### src/rtl/core_ctrl_pkg.sv
// Shared types and constants for the RV32I run/step controller and its decoder.
package core_ctrl_pkg;

  typedef enum logic [2:0] {
    ST_IDLE = 3'd0,
    ST_RUN  = 3'd1,
    ST_STEP = 3'd2,
    ST_HALT = 3'd3,
    ST_DONE = 3'd4,
    ST_TRAP = 3'd5
  } run_state_t;

  localparam logic [6:0] OP_R    = 7'b0110011;
  localparam logic [6:0] OP_I    = 7'b0010011;
  localparam logic [6:0] OP_LW   = 7'b0000011;
  localparam logic [6:0] OP_SW   = 7'b0100011;
  localparam logic [6:0] OP_BR   = 7'b1100011;
  localparam logic [6:0] OP_JAL  = 7'b1101111;
  localparam logic [6:0] OP_JALR = 7'b1100111;

  localparam logic [3:0] ALU_AND  = 4'd0;
  localparam logic [3:0] ALU_OR   = 4'd1;
  localparam logic [3:0] ALU_ADD  = 4'd2;
  localparam logic [3:0] ALU_IDLE = 4'd3;
  localparam logic [3:0] ALU_SUB  = 4'd6;
  localparam logic [3:0] ALU_SLT  = 4'd7;
  localparam logic [3:0] ALU_NOR  = 4'd12;

  typedef struct packed {
    logic       reg_write_en;
    logic       mem_read_en;
    logic       mem_write_en;
    logic       alu_src_b;
    logic       branch_en;
    logic       zero_test_signal;
    logic       pc_write_en;
    logic       jal_active;
    logic       jalr_active;
    logic [1:0] mem_to_reg_sel;
    logic [1:0] pc_sel;
    logic [3:0] alu_op_ctrl;
  } ctrl_bundle_t;

  // SUB only exists for register-register ops; immediate forms with funct7[5] set stay ADD.
  function automatic logic [3:0] alu_from_funct(input logic [2:0] funct3,
                                                input logic funct7_b5,
                                                input logic is_reg);
    case (funct3)
      3'b000:  return (is_reg && funct7_b5) ? ALU_SUB : ALU_ADD;
      3'b010:  return ALU_SLT;
      3'b110:  return ALU_OR;
      3'b111:  return ALU_AND;
      default: return ALU_ADD;
    endcase
  endfunction

endpackage

### src/rtl/core_run_ctrl_if.sv
// Datapath-facing control bus: instruction/flags in, decoded controls out.
interface core_run_ctrl_if;
  logic [31:0] instruction_out;
  logic        alu_zero_flag;
  logic        last_instr_flag_out;
  logic        reg_write_en;
  logic        mem_read_en;
  logic        mem_write_en;
  logic        alu_src_b;
  logic        branch_en;
  logic        zero_test_signal;
  logic        pc_write_en;
  logic        jal_active;
  logic        jalr_active;
  logic [1:0]  mem_to_reg_sel;
  logic [1:0]  pc_sel;
  logic [3:0]  alu_op_ctrl;

  modport master (
    input  instruction_out, alu_zero_flag, last_instr_flag_out,
    output reg_write_en, mem_read_en, mem_write_en, alu_src_b, branch_en,
           zero_test_signal, pc_write_en, jal_active, jalr_active,
           mem_to_reg_sel, pc_sel, alu_op_ctrl
  );

  modport slave (
    output instruction_out, alu_zero_flag, last_instr_flag_out,
    input  reg_write_en, mem_read_en, mem_write_en, alu_src_b, branch_en,
           zero_test_signal, pc_write_en, jal_active, jalr_active,
           mem_to_reg_sel, pc_sel, alu_op_ctrl
  );
endinterface

### src/rtl/core_decode.sv
// Combinational RV32I opcode decoder: instruction -> control bundle plus illegal flag.
module core_decode
  import core_ctrl_pkg::*;
(
  input  logic [31:0]  instr,
  output ctrl_bundle_t ctrl,
  output logic         illegal
);

  logic [6:0] opcode;
  logic [2:0] funct3;
  logic       funct7_b5;

  assign opcode    = instr[6:0];
  assign funct3    = instr[14:12];
  assign funct7_b5 = instr[30];

  always_comb begin
    ctrl             = '0;
    ctrl.alu_op_ctrl = ALU_IDLE;
    ctrl.pc_write_en = 1'b1;
    illegal          = 1'b0;
    case (opcode)
      OP_R: begin
        ctrl.reg_write_en = 1'b1;
        ctrl.alu_op_ctrl  = alu_from_funct(funct3, funct7_b5, 1'b1);
      end
      OP_I: begin
        ctrl.reg_write_en = 1'b1;
        ctrl.alu_src_b    = 1'b1;
        ctrl.alu_op_ctrl  = alu_from_funct(funct3, funct7_b5, 1'b0);
      end
      OP_LW: begin
        ctrl.reg_write_en   = 1'b1;
        ctrl.mem_read_en    = 1'b1;
        ctrl.alu_src_b      = 1'b1;
        ctrl.mem_to_reg_sel = 2'b01;
        ctrl.alu_op_ctrl    = ALU_ADD;
      end
      OP_SW: begin
        ctrl.mem_write_en = 1'b1;
        ctrl.alu_src_b    = 1'b1;
        ctrl.alu_op_ctrl  = ALU_ADD;
      end
      OP_BR: begin
        ctrl.branch_en        = 1'b1;
        ctrl.pc_sel           = 2'b01;
        ctrl.zero_test_signal = (funct3 == 3'b001);
        ctrl.alu_op_ctrl      = ALU_SUB;
      end
      OP_JAL: begin
        ctrl.reg_write_en   = 1'b1;
        ctrl.jal_active     = 1'b1;
        ctrl.pc_sel         = 2'b10;
        ctrl.mem_to_reg_sel = 2'b10;
        ctrl.alu_op_ctrl    = ALU_ADD;
      end
      OP_JALR: begin
        ctrl.reg_write_en   = 1'b1;
        ctrl.jalr_active    = 1'b1;
        ctrl.alu_src_b      = 1'b1;
        ctrl.pc_sel         = 2'b10;
        ctrl.mem_to_reg_sel = 2'b10;
        ctrl.alu_op_ctrl    = ALU_ADD;
      end
      default: illegal = 1'b1;
    endcase
  end

endmodule

### src/rtl/core_run_ctrl.sv
// Run/step/halt sequencer: gates decoded controls to commit cycles and counts retirements.
module core_run_ctrl
  import core_ctrl_pkg::*;
#(
  parameter int unsigned CNT_W           = 32,
  parameter bit          TRAP_ON_ILLEGAL = 1'b1
) (
  input  logic               clk,
  input  logic               rst,
  input  logic               run_req,
  input  logic               step_req,
  input  logic               halt_req,
  core_run_ctrl_if.master    dp,
  output logic [2:0]         state_o,
  output logic [CNT_W-1:0]   retired_cnt,
  output logic [CNT_W-1:0]   taken_cnt,
  output logic               trap_o
);

  run_state_t   state;
  ctrl_bundle_t dec;
  ctrl_bundle_t ctrl;
  logic         illegal;
  logic         trap_now;
  logic         commit;
  logic         taken;

  core_decode u_decode (
    .instr   (dp.instruction_out),
    .ctrl    (dec),
    .illegal (illegal)
  );

  assign trap_now = illegal && TRAP_ON_ILLEGAL;
  assign commit   = ((state == ST_RUN) || (state == ST_STEP)) &&
                    !dp.last_instr_flag_out && !trap_now;
  assign taken    = dec.jal_active || dec.jalr_active ||
                    (dec.branch_en && (dp.alu_zero_flag ^ dec.zero_test_signal));

  always_comb begin
    ctrl             = '0;
    ctrl.alu_op_ctrl = ALU_IDLE;
    if (commit) ctrl = dec;
  end

  assign dp.reg_write_en     = ctrl.reg_write_en;
  assign dp.mem_read_en      = ctrl.mem_read_en;
  assign dp.mem_write_en     = ctrl.mem_write_en;
  assign dp.alu_src_b        = ctrl.alu_src_b;
  assign dp.branch_en        = ctrl.branch_en;
  assign dp.zero_test_signal = ctrl.zero_test_signal;
  assign dp.pc_write_en      = ctrl.pc_write_en;
  assign dp.jal_active       = ctrl.jal_active;
  assign dp.jalr_active      = ctrl.jalr_active;
  assign dp.mem_to_reg_sel   = ctrl.mem_to_reg_sel;
  assign dp.pc_sel           = ctrl.pc_sel;
  assign dp.alu_op_ctrl      = ctrl.alu_op_ctrl;

  assign state_o = state;

  always_ff @(posedge clk) begin
    if (rst) begin
      state       <= ST_IDLE;
      retired_cnt <= '0;
      taken_cnt   <= '0;
      trap_o      <= 1'b0;
    end else begin
      case (state)
        ST_IDLE, ST_HALT: begin
          if (run_req)       state <= ST_RUN;
          else if (step_req) state <= ST_STEP;
        end
        ST_RUN, ST_STEP: begin
          // End-of-program outranks both trap and halt; neither commits.
          if (dp.last_instr_flag_out) begin
            state <= ST_DONE;
          end else if (trap_now) begin
            state  <= ST_TRAP;
            trap_o <= 1'b1;
          end else if (state == ST_STEP || halt_req) begin
            state <= ST_HALT;
          end
        end
        default: state <= state;
      endcase
      if (commit) begin
        retired_cnt <= retired_cnt + CNT_W'(1);
        if (taken) taken_cnt <= taken_cnt + CNT_W'(1);
      end
    end
  end

endmodule
### src/flat_wrapper.sv
// flat-port wrapper written by rule: the top's interface ports become plain ports
module core_run_ctrl_flat import core_ctrl_pkg::*;
#(
  parameter int unsigned CNT_W           = 32,
  parameter bit          TRAP_ON_ILLEGAL = 1'b1
)
  (clk, rst, run_req, step_req, halt_req, state_o, retired_cnt, taken_cnt, trap_o, dp_instruction_out, dp_alu_zero_flag, dp_last_instr_flag_out, dp_reg_write_en, dp_mem_read_en, dp_mem_write_en, dp_alu_src_b, dp_branch_en, dp_zero_test_signal, dp_pc_write_en, dp_jal_active, dp_jalr_active, dp_mem_to_reg_sel, dp_pc_sel, dp_alu_op_ctrl);
  core_run_ctrl_if dp_i ();
  input  logic clk;
  input  logic rst;
  input  logic run_req;
  input  logic step_req;
  input  logic halt_req;
  output logic [2:0] state_o;
  output logic [CNT_W-1:0] retired_cnt;
  output logic [CNT_W-1:0] taken_cnt;
  output logic trap_o;
  input wire logic [$bits(dp_i.instruction_out)-1:0] dp_instruction_out;
  input wire logic [$bits(dp_i.alu_zero_flag)-1:0] dp_alu_zero_flag;
  input wire logic [$bits(dp_i.last_instr_flag_out)-1:0] dp_last_instr_flag_out;
  output wire logic [$bits(dp_i.reg_write_en)-1:0] dp_reg_write_en;
  output wire logic [$bits(dp_i.mem_read_en)-1:0] dp_mem_read_en;
  output wire logic [$bits(dp_i.mem_write_en)-1:0] dp_mem_write_en;
  output wire logic [$bits(dp_i.alu_src_b)-1:0] dp_alu_src_b;
  output wire logic [$bits(dp_i.branch_en)-1:0] dp_branch_en;
  output wire logic [$bits(dp_i.zero_test_signal)-1:0] dp_zero_test_signal;
  output wire logic [$bits(dp_i.pc_write_en)-1:0] dp_pc_write_en;
  output wire logic [$bits(dp_i.jal_active)-1:0] dp_jal_active;
  output wire logic [$bits(dp_i.jalr_active)-1:0] dp_jalr_active;
  output wire logic [$bits(dp_i.mem_to_reg_sel)-1:0] dp_mem_to_reg_sel;
  output wire logic [$bits(dp_i.pc_sel)-1:0] dp_pc_sel;
  output wire logic [$bits(dp_i.alu_op_ctrl)-1:0] dp_alu_op_ctrl;
  assign dp_i.instruction_out = dp_instruction_out;
  assign dp_i.alu_zero_flag = dp_alu_zero_flag;
  assign dp_i.last_instr_flag_out = dp_last_instr_flag_out;
  assign dp_reg_write_en = dp_i.reg_write_en;
  assign dp_mem_read_en = dp_i.mem_read_en;
  assign dp_mem_write_en = dp_i.mem_write_en;
  assign dp_alu_src_b = dp_i.alu_src_b;
  assign dp_branch_en = dp_i.branch_en;
  assign dp_zero_test_signal = dp_i.zero_test_signal;
  assign dp_pc_write_en = dp_i.pc_write_en;
  assign dp_jal_active = dp_i.jal_active;
  assign dp_jalr_active = dp_i.jalr_active;
  assign dp_mem_to_reg_sel = dp_i.mem_to_reg_sel;
  assign dp_pc_sel = dp_i.pc_sel;
  assign dp_alu_op_ctrl = dp_i.alu_op_ctrl;
  core_run_ctrl #(.CNT_W(CNT_W), .TRAP_ON_ILLEGAL(TRAP_ON_ILLEGAL)) u_core (.clk(clk), .rst(rst), .run_req(run_req), .step_req(step_req), .halt_req(halt_req), .dp(dp_i), .state_o(state_o), .retired_cnt(retired_cnt), .taken_cnt(taken_cnt), .trap_o(trap_o));
endmodule
### config.mk
export PLATFORM = asap7
export DESIGN_NAME = core_run_ctrl_flat
export DESIGN_NICKNAME = d
export VERILOG_FILES = /design/src/rtl/core_ctrl_pkg.sv /design/src/rtl/core_run_ctrl_if.sv /design/src/rtl/core_decode.sv /design/src/rtl/core_run_ctrl.sv /design/src/flat_wrapper.sv
export SDC_FILE = /design/constraint.sdc
export NUM_CORES = 1
export LEC_CHECK = 0
export BUFFER_PORTS_ARGS = -buffer_cell BUFx2_ASAP7_75t_R
export CORE_ASPECT_RATIO = 1.25
export CORE_MARGIN = 2
export CORE_UTILIZATION = 40
export CORNER = TC
export DETAILED_ROUTE_END_ITERATION = 16
export GPL_ROUTABILITY_DRIVEN = 0
export PLACE_DENSITY = 0.76
export SKIP_CTS_REPAIR_TIMING = 1
export SYNTH_ARGS = -nofsm -noshare
export SYNTH_HDL_FRONTEND = slang
export SYNTH_HIERARCHICAL = 1
export SYNTH_MINIMUM_KEEP_SIZE = 0
export SYNTH_SLANG_ARGS = --single-unit
### constraint.sdc
# times in ps, capacitances in fF
create_clock -name clk -period 415 [get_ports clk]
set_clock_uncertainty 20 [all_clocks]
set_input_delay 83 -clock clk [delete_from_list [all_inputs] [get_ports clk]]
set_output_delay 83 -clock clk [all_outputs]
set_load 0.5 [all_outputs]
==> results of run 1 <==
## state kept, by name (all words and copies together) (netlist names)
register and count:
u_core/retired_cnt 32, u_core/trap_o 1, u_core/state_o 3, u_core/taken_cnt 32
## kinds of logic after synthesis
group           count (synthesis)  synth area share
flops                          68             0.332
compound gates                 45            0.0871
simple gates                  245             0.399
xor+xnor                       33            0.0893
buf+inv                       103            0.0915
other cells                     2           0.00146
## final timing paths
check	to	slack [ps]
setup / recovery	dp_zero_test_signal	14
hold / removal	u_core/retired_cnt[16]$_SDFFE_PP0P_	41
setup reg to reg	u_core/taken_cnt[27]$_SDFFE_PP0P_	45
hold reg to reg	u_core/taken_cnt[4]$_SDFFE_PP0P_	46
## Yosys cell counts, drive strengths merged
| cell | instances |
|---|---|
| AND2 | 49 |
| AND3 | 28 |
| AND4 | 4 |
| AND5 | 4 |
| AO21 | 7 |
| AO211 | 1 |
| AO221 | 1 |
| AOI21 | 5 |
| AOI211 | 2 |
| BUF | 26 |
| DFFHQN | 68 |
| INV | 77 |
| NAND2 | 18 |
| NAND3 | 1 |
| NOR2 | 12 |
| NOR3 | 5 |
| OA21 | 9 |
| OA211 | 2 |
| OAI21 | 18 |
| OR2 | 20 |
| OR3 | 42 |
| OR4 | 43 |
| OR5 | 19 |
| TIEHI | 1 |
| TIELO | 1 |
| XNOR2 | 31 |
| XOR2 | 2 |
## through the flow
stage	worst slack, ps	hold WS [ps]	util	instances	TNS (ps)
finish	14.1	40.6	0.492	710	0
global route	6.46	39.2	0.492	710	0
CTS	5.06	37.6	0.491	709	0
detailed placement	-16.9	48.7	0.479	693	-145
global placement	-11.4	48.2	0.479	693	-68.9
floorplan	0.339	46.1	-	496	0
## cell type report
cell class,count,area (um^2),area share
clock inverter,4,0.350,0.00486
inverter,77,3.41,0.0473
timing repair buffer,124,9.67,0.134
sequential,68,19.8,0.275
tie,2,0.0875,0.00121
clock buffer,12,1.44,0.0200
tap,100,2.92,0.0405
multi-input combinational,323,34.4,0.477
## power groups by stage
stage               clock (mW)  combinational (mW)  sequential (mW)
global route             0.153              0.0656            0.211
CTS                      0.145              0.0627            0.210
global placement             0              0.0614            0.219
detailed placement           0              0.0626            0.219
floorplan                    0              0.0509            0.215
finish                   0.143              0.0624            0.211
## worst max-delay path, cell delays in order
cell	delay, ps
BUFx2	15
AND2x4	19
BUFx3	21
OAI21x1	14
OR2x2	31
NOR2x1	15
AND3x1	32
BUFx6f	26
AND2x2	23
BUFx2	17
## layer usage
layer,routed length [um],global-route usage
M2,495,0.124
M3,684,0.130
M4,132,0.0307
M5,54,0.0181
M6,0,0
M7,0,0
## layout by cell type (no fill, tap or decap), drive strengths merged
cell	n
OA21	9
OAI21	18
XNOR2	31
OR5	19
XOR2	2
AO21	7
AO211	1
BUF	136
NAND3	1
AOI21	5
NAND2	18
OR2	20
OR4	43
TIEHI	1
AOI211	2
NOR2	12
AND2	49
AO221	1
TIELO	1
AND5	4
AND3	28
AND4	4
INV	81
OA211	2
OR3	42
NOR3	5
DFFHQN	68
==> results.tsv, run 1 <==
metric	value	unit
dpl_cell_area	70.2	um^2
ant_nets	0	
combinationalPowerShare	0.150	
finalHoldViolations	0	
ys_ff_latch	68	
hold_start	rst	
viasPerCell	6.54	
rsz0062_at_grt	false	
antenna_cells	0	
ys_types	38	
status	completed	
grt_pass1_wl	2.18	mm
synth.area.top_cells	DFFHQNx1, XNOR2x2, OR4x1	
die_w	14.9	um
post-route-period-util	0.966	
tritoncts	done	
cts_made_buffers	9	
die-area	264	um^2
crit_path_start	dp_instruction_out[1]	
synth_fp_nets	535	
hold_depth	2	
cts.clk_slew.worst_paths	23	ps
area_growth_syn_to_layout	20.6	%
start_util	0.408	
critPathMaxFanout	15	
reg2regPathDepth	7	
fp.dieH	17.7	um
cts_sinks	68	
hold_path_class	in -> reg	
grt_pass1_vias	4505	
pin_count	124	
power.leakage	73.2	nW
total_power	0.416	mW
rows	50	
netlist_instances	496	
arrival	298	ps
grt_max_degree	30	
yosys.area.top_type	DFFHQNx1	
power-per-cell-area	5780	mW/mm^2
drive_gt1_frac	0.433	
clkPwrFrac	0.344	
p_switching	0.113	mW
syn_avg_cell_area	0.120	um^2
p_sw_frac	0.271	
port_buffers	101	
first_iter_violations	164	
p_int	0.304	mW
nets	644	
cts-root-buf	BUFx4	
max-cap-violations	0	
core	147	um^2
drt-wirelength-per-cell	1.93	um
dr.pass1.iters	3	
clk_latency	64	ps
finalCriticalPeriod	401	ps
finalSetupViolCount	0	
grt.overflow.total	0	
cts_htree_levels	3	
dpl.hpwl	1.09	mm
startpoint_type	input port	
worst_pin_slew	87.9	ps
maxSlewHeadroom	0.725	
wirelength	1.37	mm
timing.rr.start	u_core/state_o[1]$_SDFFE_PP0P_	
worstPathRequired	312	ps
seq_power_share	0.506	
yosysWarnings	34	
worstSetupEndpointType	primary output	
clockBufferDepth	2	
grtUsageTotal	0.0624	
synth-seq-area-share	0.332	
syn-cell-area	59.7	um^2
ir_drop	3820	uV
path_class	in -> out	
nFillCells	765	
fmax	2490	MHz
fin_area	72.1	um^2
synth_top_area_frac	0.332	
post-route-drc-count	0	
vias	4642	
slew_violations	0	
(Power assumes the default switching activity.)
==> inputs of run 2 (changes only) <==
ABC_AREA = 1   (was default)
PLACE_DENSITY = 0.74   (was 0.76)
==> run 2 against run 1 <==
Flip-flop and latch count unchanged. Routed wire length is 18% higher. Cell area increased by 26%. First-iteration DRC count decreased by 72%. Fmax down 0.30%. Hold slack got worse by 10 ps. Clock power increased by 3%. Setup slack got worse by 1.2 ps. Die area up 23%. Register-to-register slack better by 58 ps. Power up 2.8%. Utilization fell by 1.8 points. Highest routed layer unchanged.
==> results.tsv, run 2 <==
metric	value	unit	change
status	completed		
first_iter_violations	46		-72%
ys_types	35		-7.9%
syn-cell-area	78.2	um^2	+31%
dp.cells	920		+33%
critPathMaxFanout	3		-12
grtUsageTotal	0.0623		about the same
power.leakage	78.5	nW	+7.3%
fp.dieH	19.6	um	+11%
ys_ff_latch	68		unchanged
synth_fp_nets	749		+40%
max-cap-violations	0		unchanged
yosysMostFrequentCell	NOR2x1		
drive_gt1_frac	0.289		-0.144
critPathBufInv	5		+1
syn_avg_cell_area	0.110	um^2	-8.5%
startpoint_type	input port		
start_util	0.409		+0.00147
vias	5439		+17%
yosys.area.top_type	DFFHQNx1		
ir_drop	1410	uV	-63%
ff2ff_setup_slack	103	ps	+58 ps
crit_path_cell_trace	BUFx2 -> INVx2 -> AND3x4 -> OAI21x1 -> NAND2x2 -> NOR2x2 -> NOR2x2 -> BUFx3 -> INVx1 -> OR3x1 -> BUFx2		
die_w	16.5	um	+11%
post-route-drc-count	0		unchanged
cts-root-buf	BUFx4		
seq_power_share	0.487		-0.019
core	191	um^2	+30%
dr.pass1.iters	4		+1
slowest_stage	OR3x1		
fmax	2490	MHz	-0.30%
wirelength	1.61	mm	+18%
cts_sinks	68		unchanged
crit_family	simple AND/OR/NAND/NOR gates		
pin_count	124		unchanged
ys_top_cells_by_count	NOR2x1, NAND2x1, INVx1, DFFHQNx1, OAI21x1		
final_common_cell	NOR2x1		
hold_depth	3		+1
netlist_instances	710		+43%
viasPerCell	5.80		-11%
grt.overflow.total	0		unchanged
port_buffers	101		unchanged
hold_end	u_core/trap_o$_SDFFE_PP0P_		
worst_pin_slew	126	ps	+38.6 ps
timing.rr.start	u_core/state_o[1]$_SDFFE_PP0P_		
reg2regPathDepth	9		+2
ant_nets	0		unchanged
hold_start	dp_last_instr_flag_out		
maxSlewHeadroom	0.605		-0.121
cts_htree_levels	3		unchanged
rows	57		+14%
combinationalPowerShare	0.169		+0.019
hold_path_class	in -> reg		
path_class	in -> out		
r2r_end	u_core/retired_cnt[25]$_SDFFE_PP0P_		
synth_flop_cell	DFFHQNx1		
area_growth_syn_to_layout	15.7	%	
arrival	299	ps	about the same
synth-seq-area-share	0.253		-0.0784
whs	30.3	ps	-10.3 ps
drt-wirelength-per-cell	1.72	um	-11%
post-route-period-util	0.969		+0.00289
final_cell_mix	NOR2x1, NAND2x1, BUFx2, INVx1, DFFHQNx1		
grt_pass1_wl	2.60	mm	+19%
yosysWarnings	34		unchanged
dpl_worst_slack	-8.26	ps	+8.61 ps
synth_top_area_frac	0.253		-0.0784
p_int	0.306	mW	+0.74%
clockBufferDepth	2		unchanged
tritoncts	done		
p_switching	0.122	mW	+8.3%
die-area	324	um^2	+23%
rsz0062_at_grt	false		
finalSetupTns	0	ps	unchanged
synth.area.top_cells	DFFHQNx1, NOR2x1, NAND2x1		
finalSetupViolCount	0		unchanged
nets	859		+33%
stdcell_count	938		+32%
slew_violations	0		unchanged
worstSetupEndpointType	primary output		
dpl.hpwl	1.35	mm	+23%
power-per-cell-area	4730	mW/mm^2	-18%
p_sw_frac	0.285		+0.0145
finalHoldViolations	0		unchanged
async_reset_ff_frac	0		unchanged
worst_slack	12.9	ps	-1.20 ps
cts.clk_slew.worst_paths	23	ps	about the same
finalCriticalPeriod	402	ps	+1.20 ps
grt_max_degree	31		+3.3%
clkPwrFrac	0.345		about the same
antenna_cells	0		unchanged
cpPeakStageDelay	30	ps	about the same
clk_latency	65	ps	about the same
worstPathRequired	312	ps	about the same
grt_pass1_vias	5385		+20%
cts_made_buffers	9		unchanged
run 2: changes by cell type after synthesis, sizes merged, moves of 11 or more:
cell	change
INV	+31
NAND2	+115
OR5	-19
OR3	-34
OR4	-41
XNOR2	-31
NAND3	+11
NOR3	+13
OAI21	+28
OR2	-20
NOR2	+156
run 2: routing by layer:
metal  vias up  wire length, um  GRT usage  part of all wire
M7           -                0          0                 0
M6           0                0          0                 0
M5           0               46     0.0169             0.029
M4          57              163     0.0330              0.10
M3         188              839      0.136              0.52
M2        2818              561      0.116              0.35
M1        2376                -          -                 -
run 2: area by class of cell:
cell class	instances	area [um^2]
Fill cell	1068	101
Multi-Input combinational cell	502	50.5
Sequential cell	68	19.8
Timing Repair Buffer	129	9.99
Inverter	108	4.96
Tap cell	114	3.32
Clock buffer	13	1.60
Clock inverter	2	0.175
Tie cell	2	0.0875
run 2: kinds of logic after synthesis:
family | Yosys count | share of synthesized area
and+or+nand+nor | 415 | 0.515
buffers and inverters | 138 | 0.100
other | 2 | 0.00112
DFF | 68 | 0.253
xor gates and xnor gates | 4 | 0.00820
AOI/OAI and AO/OA | 83 | 0.122
run 2: power by group through the flow:
stage	sequential, mW	combinational [mW]	clock (mW)
after global placement	0.217	0.0727	0
after detailed placement	0.217	0.0728	0
after CTS	0.208	0.0730	0.150
after global routing	0.209	0.0769	0.156
after floorplan	0.216	0.0572	0
final	0.208	0.0723	0.147
run 2: worst register-to-register path, delay by kind of cell (launching register included):
family / cells / stage delay [ps]
AO/OA/AOI/OAI: 1 / 17
XOR/XNOR: 1 / 40
buffers and inverters: 3 / 69
flip-flops: 1 / 62
AND/OR/NAND/NOR: 4 / 103
run 2: metrics by stage:
step / total power [mW] / area, um^2 / utilization
final: 0.428 / 90.5 / 0.473
after global routing: 0.442 / 90.5 / 0.473
after CTS: 0.431 / 90.2 / 0.472
after detailed placement: 0.290 / 88.4 / 0.463
after global placement: 0.289 / 88.4 / 0.463
after floorplan: 0.274 / 78.3 / -
run 2: how the worst max path moves through the flow:
stage	from	end	slack (ps)	depth (start not counted)
global route	dp_instruction_out[2]	dp_pc_write_en	0.2	11
detailed placement	dp_instruction_out[1]	u_core/retired_cnt[25]$_SDFFE_PP0P_	-8	13
CTS	dp_instruction_out[1]	dp_mem_to_reg_sel[0]	-4	11
finish	dp_instruction_out[4]	dp_alu_op_ctrl[1]	13	11
global placement	dp_instruction_out[1]	u_core/retired_cnt[29]$_SDFFE_PP0P_	-6	13
floorplan	dp_instruction_out[1]	dp_alu_src_b	2	11
==> inputs of run 3 (changes only) <==
PLACE_DENSITY = 0.72   (was 0.74)
clock period = 494 ps   (was 415 ps; I/O delays follow)
==> run 3 against run 2 <==
Utilization is 0.53 points lower. Count of clock-buffer cells in the layout unchanged. Routed wire length fell by 0.31%. Cell area is 1.1% lower. Register-to-register slack better by 56 ps. Hold slack gained 3.5 ps. Sequential share of layout area grew 0.25 points.
==> results.tsv, run 3 (synthesis gave the netlist of run 2 again) <==
metric	value	unit	change
status	completed		
nFillCells	1036		-3.0%
cpPeakStageDelay	32	ps	+2 ps
worst_slack	21.4	ps	+8.55 ps
clk_latency	66	ps	about the same
crit_path_cell_trace	BUFx2 -> NAND2x2 -> NOR2x1 -> OAI21x1 -> NAND2x2 -> NOR2x2 -> NOR2x1 -> NAND3x2 -> INVx1 -> BUFx3 -> AND2x2 -> BUFx2		
stdcell_count	919		-2.0%
pin_count	124		unchanged
grt_pass1_wl	2.58	mm	-0.65%
vias	5371		-1.3%
fmax	2120	MHz	
final_common_cell	NOR2x1		
drt-wirelength-per-cell	1.75	um	+1.8%
finalCriticalPeriod	473	ps	
cts.clk_slew.worst_paths	26	ps	+3 ps
worstPathRequired	375	ps	+63 ps
start_util	0.409		unchanged
grt.overflow.total	0		unchanged
clockBufferDepth	2		unchanged
max-cap-violations	0		unchanged
final-seq-area	19.8	um^2	unchanged
nets	839		-2.3%
slew_violations	0		unchanged
first_iter_violations	60		+30%
maxSlewHeadroom	0.579		-0.0256
path_class	in -> out		
antenna_cells	0		unchanged
dr_wl_m4	162	um	-0.61%
hold_path_class	reg -> reg		
path_depth	12		+1
ant_nets	0		unchanged
p_int	0.293	mW	-4.3%
area_growth_syn_to_layout	14.4	%	
reg2regPathDepth	8		-1
combinationalPowerShare	0.148		-0.021
grt_pass1_vias	5327		-1.1%
clkPwrFrac	0.419		+0.074
cts-root-buf	BUFx4		
rows	57		unchanged
post-route-drc-count	0		unchanged
drive_gt1_frac	0.270		-0.0193
drt-m2-wl	554	um	-1.2%
ir_drop	1450	uV	+2.8%
dp.cells	903		-1.8%
finalSetupViolCount	0		unchanged
dr.pass1.iters	3		-1
crit_family	simple AND/OR/NAND/NOR gates		
critPathBufInv	4		-1
slowest_stage	BUFx3		
worstSetupEndpointType	primary output		
viasPerCell	5.84		+0.79%
post-route-period-util	0.957		
cts_htree_levels	3		unchanged
final_cell_mix	NOR2x1, NAND2x1, BUFx2, INVx1, DFFHQNx1		
arrival	354	ps	+55 ps
dpl.hpwl	1.33	mm	-1.2%
dpl_worst_slack	13.2	ps	+21.5 ps
critPathMaxFanout	16		+13
grtUsageTotal	0.0624		about the same
cts_made_buffers	9		unchanged
die_w	16.5	um	unchanged
hold_depth	1		-2
cts_sinks	68		unchanged
port_buffers	101		unchanged
worst_pin_slew	135	ps	+8.19 ps
core	191	um^2	unchanged
rsz0062_at_grt	false		
grt_max_degree	31		unchanged
fp.dieH	19.6	um	unchanged
wirelength	1.61	mm	-0.31%
p_switching	0.110	mW	-9.5%
multi_input_area	50.5	um^2	-0.12%
power-per-cell-area	4510	mW/mm^2	-4.7%
finalSetupTns	0	ps	unchanged
m3_length	840	um	+0.12%
tritoncts	done		
finalHoldViolations	0		unchanged
die-area	324	um^2	unchanged
startpoint_type	input port		
power.leakage	76.0	nW	-3.2%
seq_power_share	0.434		-0.053
p_sw_frac	0.274		-0.0112
==> run 3: cell types whose count changed in the layout (fill, tap and decap cells not counted), sizes merged <==
cell | previous run | this run
BUF | 142 | 122
INV | 110 | 111
==> run 3: power by group through the flow <==
stage / Combinational (mW) / Sequential [mW] / Clock (mW)
after global routing: 0.0636 / 0.175 / 0.178
after CTS: 0.0605 / 0.175 / 0.172
final: 0.0597 / 0.175 / 0.169
after detailed placement: 0.0603 / 0.182 / 0
after floorplan: 0.0482 / 0.182 / 0
after global placement: 0.0602 / 0.182 / 0
==> run 3: worst register-to-register path, stage by stage, from the launching register on <==
cell      delay, ps
DFFHQNx1         63
XOR2x2           41
NAND3x2          19
BUFx6f           37
NOR2x2           41
BUFx6f           42
NAND2x1          28
OAI21x1          14
AOI21x1          17
==> run 3: path summary, 6_finish.rpt <==
| path | start | endpoint | slack, ps |
|---|---|---|---|
| worst max-delay path | dp_instruction_out[1] | dp_pc_sel[0] | 21 |
| worst min-delay path | u_core/trap_o$_SDFFE_PP0P_ | u_core/trap_o$_SDFFE_PP0P_ | 34 |
| worst max register to register | u_core/state_o[1]$_SDFFE_PP0P_ | u_core/taken_cnt[13]$_SDFFE_PP0P_ | 159 |
| worst min register to register | u_core/trap_o$_SDFFE_PP0P_ | u_core/trap_o$_SDFFE_PP0P_ | 34 |
==> run 3: layout make-up <==
| cell class | count | share of cell area |
|---|---|---|
| well taps | 114 | 0.0371 |
| multi-input cells | 502 | 0.564 |
| flip-flops and latches | 68 | 0.222 |
| repair buffers | 109 | 0.0920 |
| tie cells | 2 | 0.000978 |
| clock buffers | 13 | 0.0257 |
| inverters | 108 | 0.0547 |
| clock inverters | 3 | 0.00375 |
==> run 3: stage by stage <==
step / total power [mW] / hold WS (ps) / area (um^2) / utilization
floorplan: 0.230 / 31.9 / 78.2 / -
global placement: 0.242 / 33.1 / 86.9 / 0.454
detailed placement: 0.242 / 34.3 / 86.9 / 0.454
CTS: 0.407 / 34.1 / 89.5 / 0.468
global route: 0.416 / 36.0 / 89.5 / 0.468
finish: 0.403 / 33.7 / 89.5 / 0.468
==> run 3: layer usage <==
layer | global-route usage | share of wire | vias to the layer above
M1 | - | - | 2337
M2 | 0.116 | 0.34 | 2776
M3 | 0.135 | 0.52 | 194
M4 | 0.0328 | 0.10 | 64
M5 | 0.0182 | 0.030 | 0
M6 | 0 | 0 | 0
M7 | 0 | 0 | -
